### src/rtl/cordic_seq_if.sv
`default_nettype none
// ============================================================================
// Module   : cordic_seq_if
// Brief    : Host-side handshake and operand/result bundle for cordic_seq.
//            CORDIC_VECTORING_EN adds the mode_i select.
// Revision : 1.0
// ============================================================================
interface cordic_seq_if #(
    parameter int WIDTH = 16
);
    logic             start_i;
    logic [WIDTH-1:0] x_i;
    logic [WIDTH-1:0] y_i;
    logic [WIDTH-1:0] z_i;
`ifdef CORDIC_VECTORING_EN
    logic             mode_i;
`endif
    logic             busy_o;
    logic             done_o;
    logic [WIDTH-1:0] x_o;
    logic [WIDTH-1:0] y_o;
    logic [WIDTH-1:0] z_o;

`ifdef CORDIC_VECTORING_EN
    modport master (
        output start_i, x_i, y_i, z_i, mode_i,
        input  busy_o, done_o, x_o, y_o, z_o
    );
    modport slave (
        input  start_i, x_i, y_i, z_i, mode_i,
        output busy_o, done_o, x_o, y_o, z_o
    );
`else
    modport master (
        output start_i, x_i, y_i, z_i,
        input  busy_o, done_o, x_o, y_o, z_o
    );
    modport slave (
        input  start_i, x_i, y_i, z_i,
        output busy_o, done_o, x_o, y_o, z_o
    );
`endif
endinterface
`default_nettype wire

### src/rtl/cordic_seq.sv
`default_nettype none
// ============================================================================
// Module   : cordic_seq (with helper sum_sel)
// Brief    : Iterative CORDIC sequencer, one micro-rotation per clock.
//            CORDIC_VECTORING_EN enables the vectoring mode via mode_i.
// Revision : 1.0
// ============================================================================
module sum_sel #(
    parameter int WIDTH = 16
) (
    input  logic [WIDTH-1:0] i_a,
    input  logic [WIDTH-1:0] i_b,
    input  logic             i_add,
    output logic [WIDTH-1:0] o_sum
);
    assign o_sum = i_add ? (i_a + i_b) : (i_a - i_b);
endmodule

module cordic_seq #(
    parameter int WIDTH      = 16,
    parameter int ITERATIONS = 14
) (
    input  logic        clk_i,
    input  logic        rst_i,
    cordic_seq_if.slave bus
);
    localparam int c_cnt_w     = $clog2(ITERATIONS + 1);
    localparam int c_rom_depth = 1 << c_cnt_w;

    if (ITERATIONS < 1 || ITERATIONS > WIDTH - 1) begin : g_bad_iterations
        $error("cordic_seq: ITERATIONS must lie in 1..WIDTH-1");
    end

    // atan(2^-i) in radians; beyond i=14 the cubic Taylor term is exact to double precision.
    function automatic real atan_pow2(input int idx);
        real t;
        t = 1.0;
        for (int k = 0; k < idx; k++) t = t / 2.0;
        case (idx)
            0:       atan_pow2 = 0.7853981633974483;
            1:       atan_pow2 = 0.4636476090008061;
            2:       atan_pow2 = 0.24497866312686414;
            3:       atan_pow2 = 0.12435499454676144;
            4:       atan_pow2 = 0.06241880999595735;
            5:       atan_pow2 = 0.031239833430268277;
            6:       atan_pow2 = 0.015623728620476831;
            7:       atan_pow2 = 0.007812341060101111;
            8:       atan_pow2 = 0.0039062301319669718;
            9:       atan_pow2 = 0.0019531225164788188;
            10:      atan_pow2 = 0.0009765621895593195;
            11:      atan_pow2 = 0.0004882812111948983;
            12:      atan_pow2 = 0.00024414062014936177;
            13:      atan_pow2 = 0.00012207031189367021;
            14:      atan_pow2 = 0.00006103515617420877;
            default: atan_pow2 = t - (t * t * t) / 3.0;
        endcase
    endfunction

    function automatic logic [WIDTH-1:0] atan_fixed(input int idx);
        real scale;
        scale = 1.0;
        for (int k = 0; k < WIDTH - 3; k++) scale = scale * 2.0;
        atan_fixed = WIDTH'($rtoi(atan_pow2(idx) * scale + 0.5));
    endfunction

    logic [WIDTH-1:0] w_atan_rom [c_rom_depth];

    for (genvar g = 0; g < c_rom_depth; g++) begin : g_atan_rom
        if (g < ITERATIONS) begin : g_used
            assign w_atan_rom[g] = atan_fixed(g);
        end else begin : g_unused
            assign w_atan_rom[g] = '0;
        end
    end

    typedef enum logic [1:0] {
        ST_IDLE = 2'd0,
        ST_RUN  = 2'd1,
        ST_DONE = 2'd2
    } state_t;

    state_t               r_state;
    state_t               w_state_next;
    logic [c_cnt_w-1:0]   r_iter;
    logic [WIDTH-1:0]     r_x;
    logic [WIDTH-1:0]     r_y;
    logic [WIDTH-1:0]     r_z;
    logic [WIDTH-1:0]     r_x_o;
    logic [WIDTH-1:0]     r_y_o;
    logic [WIDTH-1:0]     r_z_o;
    logic                 w_load;
    logic                 w_last;
    logic                 w_dir;
    logic [WIDTH-1:0]     w_x_shift;
    logic [WIDTH-1:0]     w_y_shift;
    logic [WIDTH-1:0]     w_x_next;
    logic [WIDTH-1:0]     w_y_next;
    logic [WIDTH-1:0]     w_z_next;

`ifdef CORDIC_VECTORING_EN
    logic r_mode;
    // Vectoring steers y toward zero; rotation steers z toward zero.
    assign w_dir = r_mode ? ~r_y[WIDTH-1] : r_z[WIDTH-1];
`else
    assign w_dir = r_z[WIDTH-1];
`endif

    assign w_last    = (r_iter == c_cnt_w'(ITERATIONS - 1));
    assign w_x_shift = $unsigned($signed(r_x) >>> r_iter);
    assign w_y_shift = $unsigned($signed(r_y) >>> r_iter);

    sum_sel #(.WIDTH(WIDTH)) u_sum_x (
        .i_a   (r_x),
        .i_b   (w_y_shift),
        .i_add (w_dir),
        .o_sum (w_x_next)
    );

    sum_sel #(.WIDTH(WIDTH)) u_sum_y (
        .i_a   (r_y),
        .i_b   (w_x_shift),
        .i_add (~w_dir),
        .o_sum (w_y_next)
    );

    sum_sel #(.WIDTH(WIDTH)) u_sum_z (
        .i_a   (r_z),
        .i_b   (w_atan_rom[r_iter]),
        .i_add (w_dir),
        .o_sum (w_z_next)
    );

    always_comb begin
        w_state_next = r_state;
        w_load       = 1'b0;
        case (r_state)
            ST_IDLE: begin
                if (bus.start_i) begin
                    w_load       = 1'b1;
                    w_state_next = ST_RUN;
                end
            end
            ST_RUN: begin
                if (w_last) w_state_next = ST_DONE;
            end
            ST_DONE: begin
                if (bus.start_i) begin
                    w_load       = 1'b1;
                    w_state_next = ST_RUN;
                end else begin
                    w_state_next = ST_IDLE;
                end
            end
            default: w_state_next = ST_IDLE;
        endcase
    end

    always_ff @(posedge clk_i) begin
        if (rst_i) begin
            r_state <= ST_IDLE;
            r_iter  <= '0;
            r_x     <= '0;
            r_y     <= '0;
            r_z     <= '0;
            r_x_o   <= '0;
            r_y_o   <= '0;
            r_z_o   <= '0;
`ifdef CORDIC_VECTORING_EN
            r_mode  <= 1'b0;
`endif
        end else begin
            r_state <= w_state_next;
            if (w_load) begin
                r_x    <= bus.x_i;
                r_y    <= bus.y_i;
                r_z    <= bus.z_i;
                r_iter <= '0;
`ifdef CORDIC_VECTORING_EN
                r_mode <= bus.mode_i;
`endif
            end else if (r_state == ST_RUN) begin
                r_x <= w_x_next;
                r_y <= w_y_next;
                r_z <= w_z_next;
                if (w_last) begin
                    r_iter <= '0;
                    r_x_o  <= w_x_next;
                    r_y_o  <= w_y_next;
                    r_z_o  <= w_z_next;
                end else begin
                    r_iter <= r_iter + c_cnt_w'(1);
                end
            end
        end
    end

    assign bus.busy_o = (r_state == ST_RUN);
    assign bus.done_o = (r_state == ST_DONE);
    assign bus.x_o    = r_x_o;
    assign bus.y_o    = r_y_o;
    assign bus.z_o    = r_z_o;
endmodule
`default_nettype wire

### src/flat_wrapper.sv
// flat-port wrapper written by rule: the top's interface ports become plain ports
module cordic_seq_flat 
#(
    parameter int WIDTH      = 16,
    parameter int ITERATIONS = 14
)
  (clk_i, rst_i, bus_start_i, bus_x_i, bus_y_i, bus_z_i, bus_busy_o, bus_done_o, bus_x_o, bus_y_o, bus_z_o);
  cordic_seq_if #(.WIDTH(WIDTH)) bus_i ();
  input  logic clk_i;
  input  logic rst_i;
  input wire logic [$bits(bus_i.start_i)-1:0] bus_start_i;
  input wire logic [$bits(bus_i.x_i)-1:0] bus_x_i;
  input wire logic [$bits(bus_i.y_i)-1:0] bus_y_i;
  input wire logic [$bits(bus_i.z_i)-1:0] bus_z_i;
  output wire logic [$bits(bus_i.busy_o)-1:0] bus_busy_o;
  output wire logic [$bits(bus_i.done_o)-1:0] bus_done_o;
  output wire logic [$bits(bus_i.x_o)-1:0] bus_x_o;
  output wire logic [$bits(bus_i.y_o)-1:0] bus_y_o;
  output wire logic [$bits(bus_i.z_o)-1:0] bus_z_o;
  assign bus_i.start_i = bus_start_i;
  assign bus_i.x_i = bus_x_i;
  assign bus_i.y_i = bus_y_i;
  assign bus_i.z_i = bus_z_i;
  assign bus_busy_o = bus_i.busy_o;
  assign bus_done_o = bus_i.done_o;
  assign bus_x_o = bus_i.x_o;
  assign bus_y_o = bus_i.y_o;
  assign bus_z_o = bus_i.z_o;
  cordic_seq #(.WIDTH(WIDTH), .ITERATIONS(ITERATIONS)) u_core (.clk_i(clk_i), .rst_i(rst_i), .bus(bus_i));
endmodule
### config.mk
export PLATFORM = asap7
export DESIGN_NAME = cordic_seq_flat
export DESIGN_NICKNAME = d
export VERILOG_FILES = /design/src/rtl/cordic_seq_if.sv /design/src/rtl/cordic_seq.sv /design/src/flat_wrapper.sv
export SDC_FILE = /design/constraint.sdc
export NUM_CORES = 1
export LEC_CHECK = 0
export BUFFER_PORTS_ARGS = -buffer_cell BUFx2_ASAP7_75t_R
export CAP_MARGIN = 25
export CORE_ASPECT_RATIO = 1.75
export CORE_MARGIN = 2
export CORE_UTILIZATION = 36
export CORNER = BC
export DETAILED_ROUTE_END_ITERATION = 10
export MAX_ROUTING_LAYER = M5
export PLACE_DENSITY = 0.6
export SYNTH_ARGS = -nofsm -noshare
export SYNTH_HDL_FRONTEND = slang
export SYNTH_HIERARCHICAL = 1
export SYNTH_MINIMUM_KEEP_SIZE = 0
export SYNTH_SLANG_ARGS = --single-unit
### constraint.sdc
# times in ps, capacitances in fF
create_clock -name clk_i -period 570 [get_ports clk_i]
set_input_delay 57 -clock clk_i [delete_from_list [all_inputs] [get_ports clk_i]]
set_output_delay 57 -clock clk_i [all_outputs]
set_load 2 [all_outputs]
==> key figures, run 1 <==
STA
  – RSZ-0062 raised after global routing: false
  – Final Slew Violations: 0
  – Setup TNS: 0 ps
  – Max Clk Rate: 1956 MHz
  – Setup Viol. Count Final: 0
  – Skew final: between 3 and 4 ps
  – Final period util: 89.71%
  – Slew HR: 29.30%
  – Minimum clock period: between 500 and 600 ps
  – Final Hold Fails: 0
  – Worst slew pin tran: 226.3 ps

Detailed routing
  – Number of vias per cell: 7.713
  – DR pass1 iterations: 4
  – DRT Wirelength: 4.034 mm
  – Post-route DRC: 0
  – Detail Route Antenna Nets: 0
  – Vias: between 10000 and 15000
  – Initial DRC count: between 300 and 400
  – Routed len/inst: 2.531 um

Worst setup path
  – CP max stage delay: slightly below 70 ps
  – R2R Path Start: u_core/r_iter[1]
  – R2R setup slack: 59 ps
  – Setup crit start kind: flip-flop
  – Worst r2r path cells: 16
  – Critical path depth: 16
  – Last element of the critical path: u_core/r_x[14]
  – WS Path Type: reg2reg
  – Crit path buf inv count: 1
  – Reg2reg end: u_core/r_x[14]
  – CP Cell Sequence: BUFx6f > NAND2x1 > OA211x2 > AO21x1 > AO221x1 > AO21x1 > OR4x1 > OA21x2 > XOR2x2 > XOR2x2 > AND4x1 > AND4x1 > OA21x2 > XOR2x2 > AO32x1 > OA21x2
  – Slowest cell on the critical path: DFFHQNx1
  – Critical path required time: 606 ps
  – CP endpoint kind: flip-flop
  – Crit path max-delay family: compound AO/OA/AOI/OAI gates
  – CP Launch Point: u_core/r_iter[1]
  – CP max FO: 44
  – Crit path DAT: about 550 ps

Logic synthesis
  – Top cells by area, synth: DFFHQNx1, OA211x2, OA21x2
  – Syn. warnings: 36
  – Yosys cell types: 50
  – Seq cells post-synth: 102
  – Seq/Total Area, Yosys: a little under a fifth
  – Cells after synthesis: 1357
  – Syn_area_per_cell: 0.1174 um2
  – Synth Cell Area: between 150 and 200 um2
  – Post-synth top area share: 18.67%
  – Area leader, netlist: DFFHQNx1

Clock network
  – Hold_buf cts: 0
  – CTS H-tree depth: 3
  – Number of CTS-inserted buffers: 9
  – Worst-Skew Late Latency: 46 ps
  – CTS resizes: 0
  – Clock-pin slew on the worst setup and hold paths: around 17 ps
  – Clk root buf: BUFx8
  – CTS Buffer Depth: 2
  – Setup bufs post-CTS: 0
  – Clock sink count: 102
  – CTS tree: built

Floorplan
  – Die X: 19.90 um
  – # rows: between 100 and 150
  – Core area: around 440 um2
  – Die area: 633.3 um2
  – Ports: roughly 100
  – Starting density of the core: 36.56%
  – DIE HEIGHT: 31.83 um

Finish
  – Nets: 1439
  – ANT cells: 0
  – P&R area growth vs syn: 5.557%
  – Share of cells above drive strength 1: between 40 and 50%

Global route
  – Global-route wire length before repair: approximately 6.1 mm
  – Aggregate global-route resource usage: around a tenth
  – Vias in the first global route: 11070
  – Pin count of the biggest net entering global routing: 53
  – Global route overflow: 0

Hold path
  – Hold Crit Class: in2reg

Flow run
  – Max-cap violations: 0

Place
  – Port Buffers: 100
  – Routability cong.: 0.6753
  – Dpl hpwl: 3.154 mm

Power
  – Total power: 1.652 mW
  – Max VDD drop: roughly 3300 uV
  – Leak pwr: between 100 and 150 nW
  – PD cells: 9826 nW/um2

Status
  – Outcome: finished clean
[cells in the mapped netlist (all sizes together)]
cell type  number
OR2            23
NAND3           3
NOR2           89
OA211          98
AO22            4
TIELO           1
OA222           2
OA22            1
XOR2           70
AO21           89
AOI22           2
MAJ            24
OR5             3
AO32           56
DFFHQN        102
AND4            8
AO222           5
AOI221          3
AO221          27
OA21          112
OAI21           8
AOI21          17
AOI211          3
AND2           65
AND3           23
BUF           105
OR4            28
OA31           18
XNOR2          49
NAND2         110
OR3            35
NOR3            9
INV           147
FA              3
AO31            3
AND5           12
[registers in the layout, indices dropped and copies added (netlist names)]
| signal | flops |
|---|---|
| u_core/bus.x_o | 16 |
| u_core/bus.y_o | 16 |
| u_core/bus.z_o | 16 |
| u_core/r_x | 16 |
| u_core/r_y | 16 |
| u_core/r_z | 16 |
| u_core/r_iter | 4 |
| u_core/r_state | 2 |
[cells in the final DEF (no fill, tap or decap), drive strengths merged, types with 4 or more instances in the layout]
master	instances
TIELO	5
OAI21	8
AND2	65
AND5	12
NAND2	110
AO221	27
XOR2	70
DFFHQN	102
OR2	23
AO32	56
AO222	5
OA21	112
OR4	28
AND4	8
AO22	4
OA31	18
AOI21	17
XNOR2	49
OA211	98
AND3	23
NOR3	9
AO21	89
INV	149
NOR2	89
BUF	129
OR3	35
MAJ	24
[layout make-up]
cell class	instances	area [um2]
Tap cell	204	5.949
Timing Repair Buffer	118	9.040
Sequential cell	102	29.74
Multi-Input combinational cell	1002	113.4
Clock buffer	11	2.129
Tie cell	5	0.2187
Fill cell	2210	267.6
Inverter	147	6.488
Clock inverter	5	1.152
[per-layer routing]
| layer | vias to the layer above | wire [um] | GRT usage [%] |
|---|---|---|---|
| M7 | - | 0 | - |
| M6 | 0 | 0 | - |
| M5 | 0 | 107 | 1.676 |
| M4 | 64 | 290 | 1.744 |
| M3 | 549 | 2181 | 16.87 |
| M2 | 6841 | 1455 | 15.39 |
| M1 | 4841 | - | - |
[power by group]
| group | switching, mW | internal, mW |
|---|---|---|
| Clock | 0.112 | 0.107 |
| Combinational | 0.512 | 0.587 |
| Sequential | 0.0291 | 0.306 |
[worst min-delay path by stage]
stage	from	end	cells past startpoint
after floorplan	u_core/r_z[10]	u_core/r_z[10]	2
final	rst_i	u_core/r_state[0]	2
after CTS	rst_i	u_core/r_state[0]	2
after detailed placement	u_core/r_z[11]	u_core/r_z[11]	2
after global placement	u_core/r_z[0]	u_core/r_z[0]	2
after global routing	rst_i	u_core/r_state[0]	2
[per-stage QoR]
| stage | hold WS (ps) | instances | util (%) | cell area (um2) | worst slack [ps] |
|---|---|---|---|---|---|
| floorplan | 50.93 | 1361 | - | 159.5 | 123.5 |
| global placement | 52.84 | 1578 | 37.83 | 164.9 | 64.61 |
| detailed placement | 52.61 | 1578 | 37.83 | 164.9 | 62.41 |
| CTS | 18.01 | 1594 | 38.59 | 168.1 | 64.27 |
| global route | 18.50 | 1594 | 38.59 | 168.1 | 46.90 |
| finish | 20.79 | 1594 | 38.59 | 168.1 | 58.68 |
[logic make-up (layout without fill, tap and decap cells)]
family	Yosys count	in the layout	synth area share, %
other cells	1	5	0.02746
buf+inv	252	281	10.11
compound gates	448	448	32.70
fa+ha+maj	27	27	2.362
xor+xnor	119	119	12.01
flops	102	102	18.67
simple gates	408	408	24.12
(Power assumes the default switching activity.)
==> run 2: changes to the inputs <==
CELL_PAD_IN_SITES_DETAIL_PLACEMENT = 0   (was not set)
CELL_PAD_IN_SITES_GLOBAL_PLACEMENT = 1   (was not set)
PLACE_DENSITY = 0.71   (was 0.6)
==> key figures, run 2 (same netlist as run 1, synthesis figures left out) <==
Floorplan
  – # rows: 102 (unchanged)
  – Die area: 633.3 um2 (unchanged)
  – Ports: 101 (unchanged)
  – Die X: 19.90 um (unchanged)
  – Starting density of the core: 36.56% (unchanged)
  – Core area: 435.7 um2 (unchanged)
  – DIE HEIGHT: 31.83 um (unchanged)

Finish
  – Commonest non-fill, non-tap cell in the layout: INVx1
  – P&R area growth vs syn: 5.144%
  – ANT cells: 0 (unchanged)
  – Finished Layout Cells: 1592 (-0.13%)
  – Nets: 1437 (-0.14%)
  – Commonest cells after routing, fill and taps aside: INVx1, OA21x2, NAND2x1
  – Share of cells above drive strength 1: 44.88% (-0.079 points)

Worst setup path
  – Crit path DAT: 565 ps (+18 ps)
  – Critical path required time: 607 ps (about the same)
  – CP Cell Sequence: BUFx3 > OA211x2 > AO21x1 > AO221x1 > AO21x1 > NAND2x1 > XNOR2x2 > FAx1 > INVx1 > OR2x2 > OA31x2 > MAJx2 > OR3x1 > AND5x1 > OR3x1 > XOR2x2 > AO32x1 > OA21x2
  – Crit path buf inv count: 2 (+1)
  – CP max stage delay: 55 ps (-12 ps)
  – Crit path max-delay family: compound AO/OA/AOI/OAI gates
  – Slowest cell on the critical path: OA211x2
  – Setup crit start kind: flip-flop
  – CP endpoint kind: flip-flop
  – WS Path Type: reg2reg
  – CP max FO: 53 (+20%)

Detailed routing
  – DRT Wirelength: 3.979 mm (-1.4%)
  – DR pass1 iterations: 4 (unchanged)
  – Detail Route Antenna Nets: 0 (unchanged)
  – Initial DRC count: 231 (-27%)
  – Vias: 12170 (-0.98%)
  – Number of vias per cell: 7.647 (-0.86%)
  – Post-route DRC: 0 (unchanged)
  – Routed len/inst: 2.499 um (-1.2%)

STA
  – Max Clk Rate: 1893 MHz (-3.2%)
  – Final Slew Violations: 0 (unchanged)
  – Skew final: 4.155 ps (+0.4257 ps)
  – RSZ-0062 raised after global routing: false
  – Final Hold Fails: 0 (unchanged)
  – Setup Viol. Count Final: 0 (unchanged)
  – Final period util: 92.69% (+3.0 points)
  – Slew HR: 34.38% (+5.1 points)
  – Worst slew pin tran: 210.0 ps (-16.27 ps)
  – Minimum clock period: 528.3 ps (+17.00 ps)
  – Hold slack final: 22.08 ps (+1.291 ps)
  – Setup TNS: 0 ps (unchanged)

Power
  – Max VDD drop: 2978 uV (-10%)
  – Leak pwr: 116.6 nW (-0.45%)
  – PD cells: 9828 nW/um2 (about the same)
  – Total power: 1.646 mW (-0.37%)

Clock network
  – CTS Buffer Depth: 2 (unchanged)
  – CTS resizes: 0 (unchanged)
  – Clk root buf: BUFx8
  – CTS tree: built
  – Clock sink count: 102 (unchanged)
  – Number of CTS-inserted buffers: 9 (unchanged)
  – CTS H-tree depth: 3 (unchanged)
  – Setup bufs post-CTS: 0 (unchanged)
  – Clock-pin slew on the worst setup and hold paths: 15 ps (about the same)
  – Worst-Skew Late Latency: 46 ps (about the same)
  – Hold_buf cts: 0 (unchanged)

Global route
  – Aggregate global-route resource usage: 9.640% (-0.053 points)
  – Vias in the first global route: 11220 (+1.4%)
  – Global-route wire length before repair: 6.041 mm (-0.89%)
  – Pin count of the biggest net entering global routing: 59 (+11%)
  – Global route overflow: 0 (unchanged)

Place
  – Dpl hpwl: 3.123 mm (-1.0%)
  – Routability cong.: 0.6556 (-2.9%)
  – Cell total after placement: 1576 (-0.13%)
  – Port Buffers: 100 (unchanged)

Flow run
  – Max-cap violations: 0 (unchanged)

Hold path
  – Hold Crit Class: in2reg

Status
  – Outcome: finished clean
## run 2: cell types whose count changed in the layout (fill, tap and decap cells not counted), sizes merged
cell,before,now
CKINVDC,3,1
## run 2: per-layer routing
metal | vias up | track usage [%] | wire [um]
M1 | 4839 | - | -
M2 | 6766 | 15.32 | 1471
M3 | 513 | 16.73 | 2139
M4 | 56 | 1.681 | 253
M5 | 0 | 1.776 | 114
M6 | 0 | - | 0
M7 | - | - | 0
## run 2: final timing paths
path / start / endpoint / slack, ps / cells after the start
setup / recovery: u_core/r_iter[0] / u_core/r_y[12] / 42 / 18
hold / removal: rst_i / u_core/r_state[0] / 22 / 2
setup reg to reg: u_core/r_iter[0] / u_core/r_y[12] / 42 / 18
hold reg to reg: u_core/r_z[0] / u_core/r_z[0] / 53 / 2
## run 2: final cells by class
type	instances	area, um2
Fill cell	2215	268.3
Clock buffer	13	2.391
Timing Repair Buffer	116	8.806
Tie cell	5	0.2187
Multi-Input combinational cell	1002	113.4
Tap cell	204	5.949
Clock inverter	3	0.4666
Sequential cell	102	29.74
Inverter	147	6.488
## run 2: per-stage QoR
| step | util [%] | instance area (um2) | setup WS (ps) |
|---|---|---|---|
| after floorplan | - | 159.5 | 123.5 |
| after global placement | 37.78 | 164.6 | 49.72 |
| after detailed placement | 37.78 | 164.6 | 48.77 |
| after CTS | 38.44 | 167.5 | 51.98 |
| after global routing | 38.44 | 167.5 | 35.21 |
| final | 38.44 | 167.5 | 41.68 |
## run 2: report_power, final
part | switching (mW) | internal [mW] | leakage, nW
Combinational | 0.508 | 0.587 | 97.6
Clock | 0.103 | 0.115 | 2.33
Sequential | 0.0279 | 0.306 | 16.7
==> run 3: changes to the inputs <==
CORE_UTILIZATION = 48   (was 36)
PLACE_DENSITY = 0.88   (was 0.71)
==> key figures, run 3 (same netlist as run 1, synthesis figures left out) <==
Place
  – Routability cong.: 0.6942 (+5.9%)
  – DP Area: 164.0 um2 (-0.41%)
  – Port Buffers: 100 (unchanged)
  – Dpl hpwl: 3.030 mm (-3.0%)

Finish
  – ANT cells: 0 (unchanged)
  – Commonest non-fill, non-tap cell in the layout: INVx1
  – Share of cells above drive strength 1: 44.92% (about the same)
  – Post-Route Utilization: 51.30% (+13 points)
  – Nets: 1438 (+0.070%)
  – P&R area growth vs syn: 4.952%
  – Commonest cells after routing, fill and taps aside: INVx1, OA21x2, NAND2x1
  – Final instance area: 167.2 um2 (-0.18%)

STA
  – Setup Viol. Count Final: 0 (unchanged)
  – RSZ-0062 raised after global routing: false
  – Minimum clock period: 522.1 ps (-6.210 ps)
  – Final Slew Violations: 0 (unchanged)
  – Worst slew pin tran: 255.8 ps (+45.84 ps)
  – Setup TNS: 0 ps (unchanged)
  – Slew HR: 20.06% (-14 points)
  – Final period util: 91.60% (-1.1 points)
  – Final Hold Fails: 0 (unchanged)
  – Max Clk Rate: 1915 MHz (+1.2%)
  – Skew final: 4.502 ps (+0.3473 ps)

Detailed routing
  – WL M2: 1.386 mm (-5.8%)
  – DR top layer: M5
  – DRT Wirelength: 3.944 mm (-0.88%)
  – M3 Wirelength: 2.144 mm (+0.23%)
  – Vias: 12690 (+4.2%)
  – Routed len/inst: 2.520 um (+0.83%)
  – DR pass1 iterations: 4 (unchanged)
  – Post-route DRC: 0 (unchanged)
  – Initial DRC count: 282 (+22%)
  – Detail Route M4 WL: 299 um (+18%)
  – Detail Route Antenna Nets: 0 (unchanged)
  – Number of vias per cell: 8.109 (+6.0%)

Floorplan
  – Die area: 499.3 um2 (-21%)
  – Ports: 101 (unchanged)
  – DIE HEIGHT: 28.10 um (-12%)
  – Die X: 17.77 um (-11%)
  – Core area: 325.9 um2 (-25%)
  – # rows: 88 (-14%)
  – Starting density of the core: 48.88% (+12 points)

Worst setup path
  – CP Cell Sequence: INVx2 > OA211x2 > AO21x1 > AO221x1 > AO21x1 > OR4x1 > OA21x2 > XOR2x2 > XOR2x2 > OA211x2 > OR4x1 > OA21x2 > XOR2x2 > AO32x1 > OA21x2
  – CP max FO: 30 (-43%)
  – Crit path DAT: 558 ps (-7 ps)
  – WS Path Type: reg2reg
  – Setup crit start kind: flip-flop
  – CP endpoint kind: flip-flop
  – Critical path required time: 606 ps (about the same)
  – Slowest cell on the critical path: DFFHQNx1
  – CP max stage delay: 66 ps (+11 ps)

Global route
  – Global-route wire length before repair: 6.009 mm (-0.53%)
  – Global route overflow: 0 (unchanged)
  – Aggregate global-route resource usage: 11.91% (+2.3 points)
  – Vias in the first global route: 11320 (+0.81%)
  – Pin count of the biggest net entering global routing: 58 (-1.7%)

Clock network
  – Clock sink count: 102 (unchanged)
  – Setup bufs post-CTS: 0 (unchanged)
  – Clock-pin slew on the worst setup and hold paths: 16 ps (about the same)
  – CTS H-tree depth: 3 (unchanged)
  – Worst-Skew Late Latency: 46 ps (about the same)
  – Hold_buf cts: 0 (unchanged)
  – CTS tree: built
  – CTS Buffer Depth: 2 (unchanged)
  – Number of CTS-inserted buffers: 9 (unchanged)
  – Clk root buf: BUFx8
  – CTS resizes: 0 (unchanged)

Flow run
  – Max-cap violations: 0 (unchanged)

Power
  – Leak pwr: 117.1 nW (+0.45%)
  – PD cells: 9941 nW/um2 (+1.1%)
  – Max VDD drop: 2654 uV (-11%)

Hold path
  – Hold Crit Class: in2reg

Status
  – Outcome: finished clean
-- run 3: path summary, 6_finish.rpt --
path,from,endpoint,slack [ps],depth (start not counted)
worst max register to register,u_core/r_iter[0],u_core/r_y[14],48,15
worst min register to register,u_core/r_z[4],u_core/r_z[4],53,2
worst min-delay path,rst_i,u_core/r_state[0],21,2
worst max-delay path,u_core/r_iter[0],u_core/r_y[14],48,15
-- run 3: per-stage QoR --
step | power, mW | instances | setup slack (ps) | hold slack, ps
floorplan | 1.346 | 1361 | 123.5 | 50.93
global route | 1.704 | 1565 | 39.32 | 17.81
CTS | 1.653 | 1565 | 57.16 | 18.59
finish | 1.662 | 1565 | 47.89 | 20.77
global placement | 1.425 | 1549 | 58.37 | 52.78
detailed placement | 1.429 | 1549 | 54.88 | 52.67
-- run 3: layer usage --
layer  global-route usage, %  vias up
M5                     2.276        0
M3                     21.20      753
M7                         -        -
M2                     18.17     7019
M1                         -     4839
M4                     2.051       80
M6                         -        0
-- run 3: area by class of cell --
type	instances	area [um2]
fill	1770	158.7
multi-input combinational	1002	113.4
sequential	102	29.74
timing repair buffer	117	8.952
inverter	147	6.488
tap	176	5.132
clock buffer	12	2.318
clock inverter	4	0.9040
tie	5	0.2187
-- run 3: power by group --
part,internal [mW],switching [mW],leakage (nW)
clock,0.116,0.113,2.51
combinational,0.586,0.508,98.0
sequential,0.306,0.0319,16.7
total,1.01,0.653,117
-- run 3: critical path, delay by kind of cell, from the launching register on --
family / cells / cell delay [ps]
xor gates and xnor gates: 3 / 76
buffers and inverters: 1 / 48
DFF: 1 / 66
and+or+nand+nor: 2 / 79
AOI/OAI and AO/OA: 9 / 233
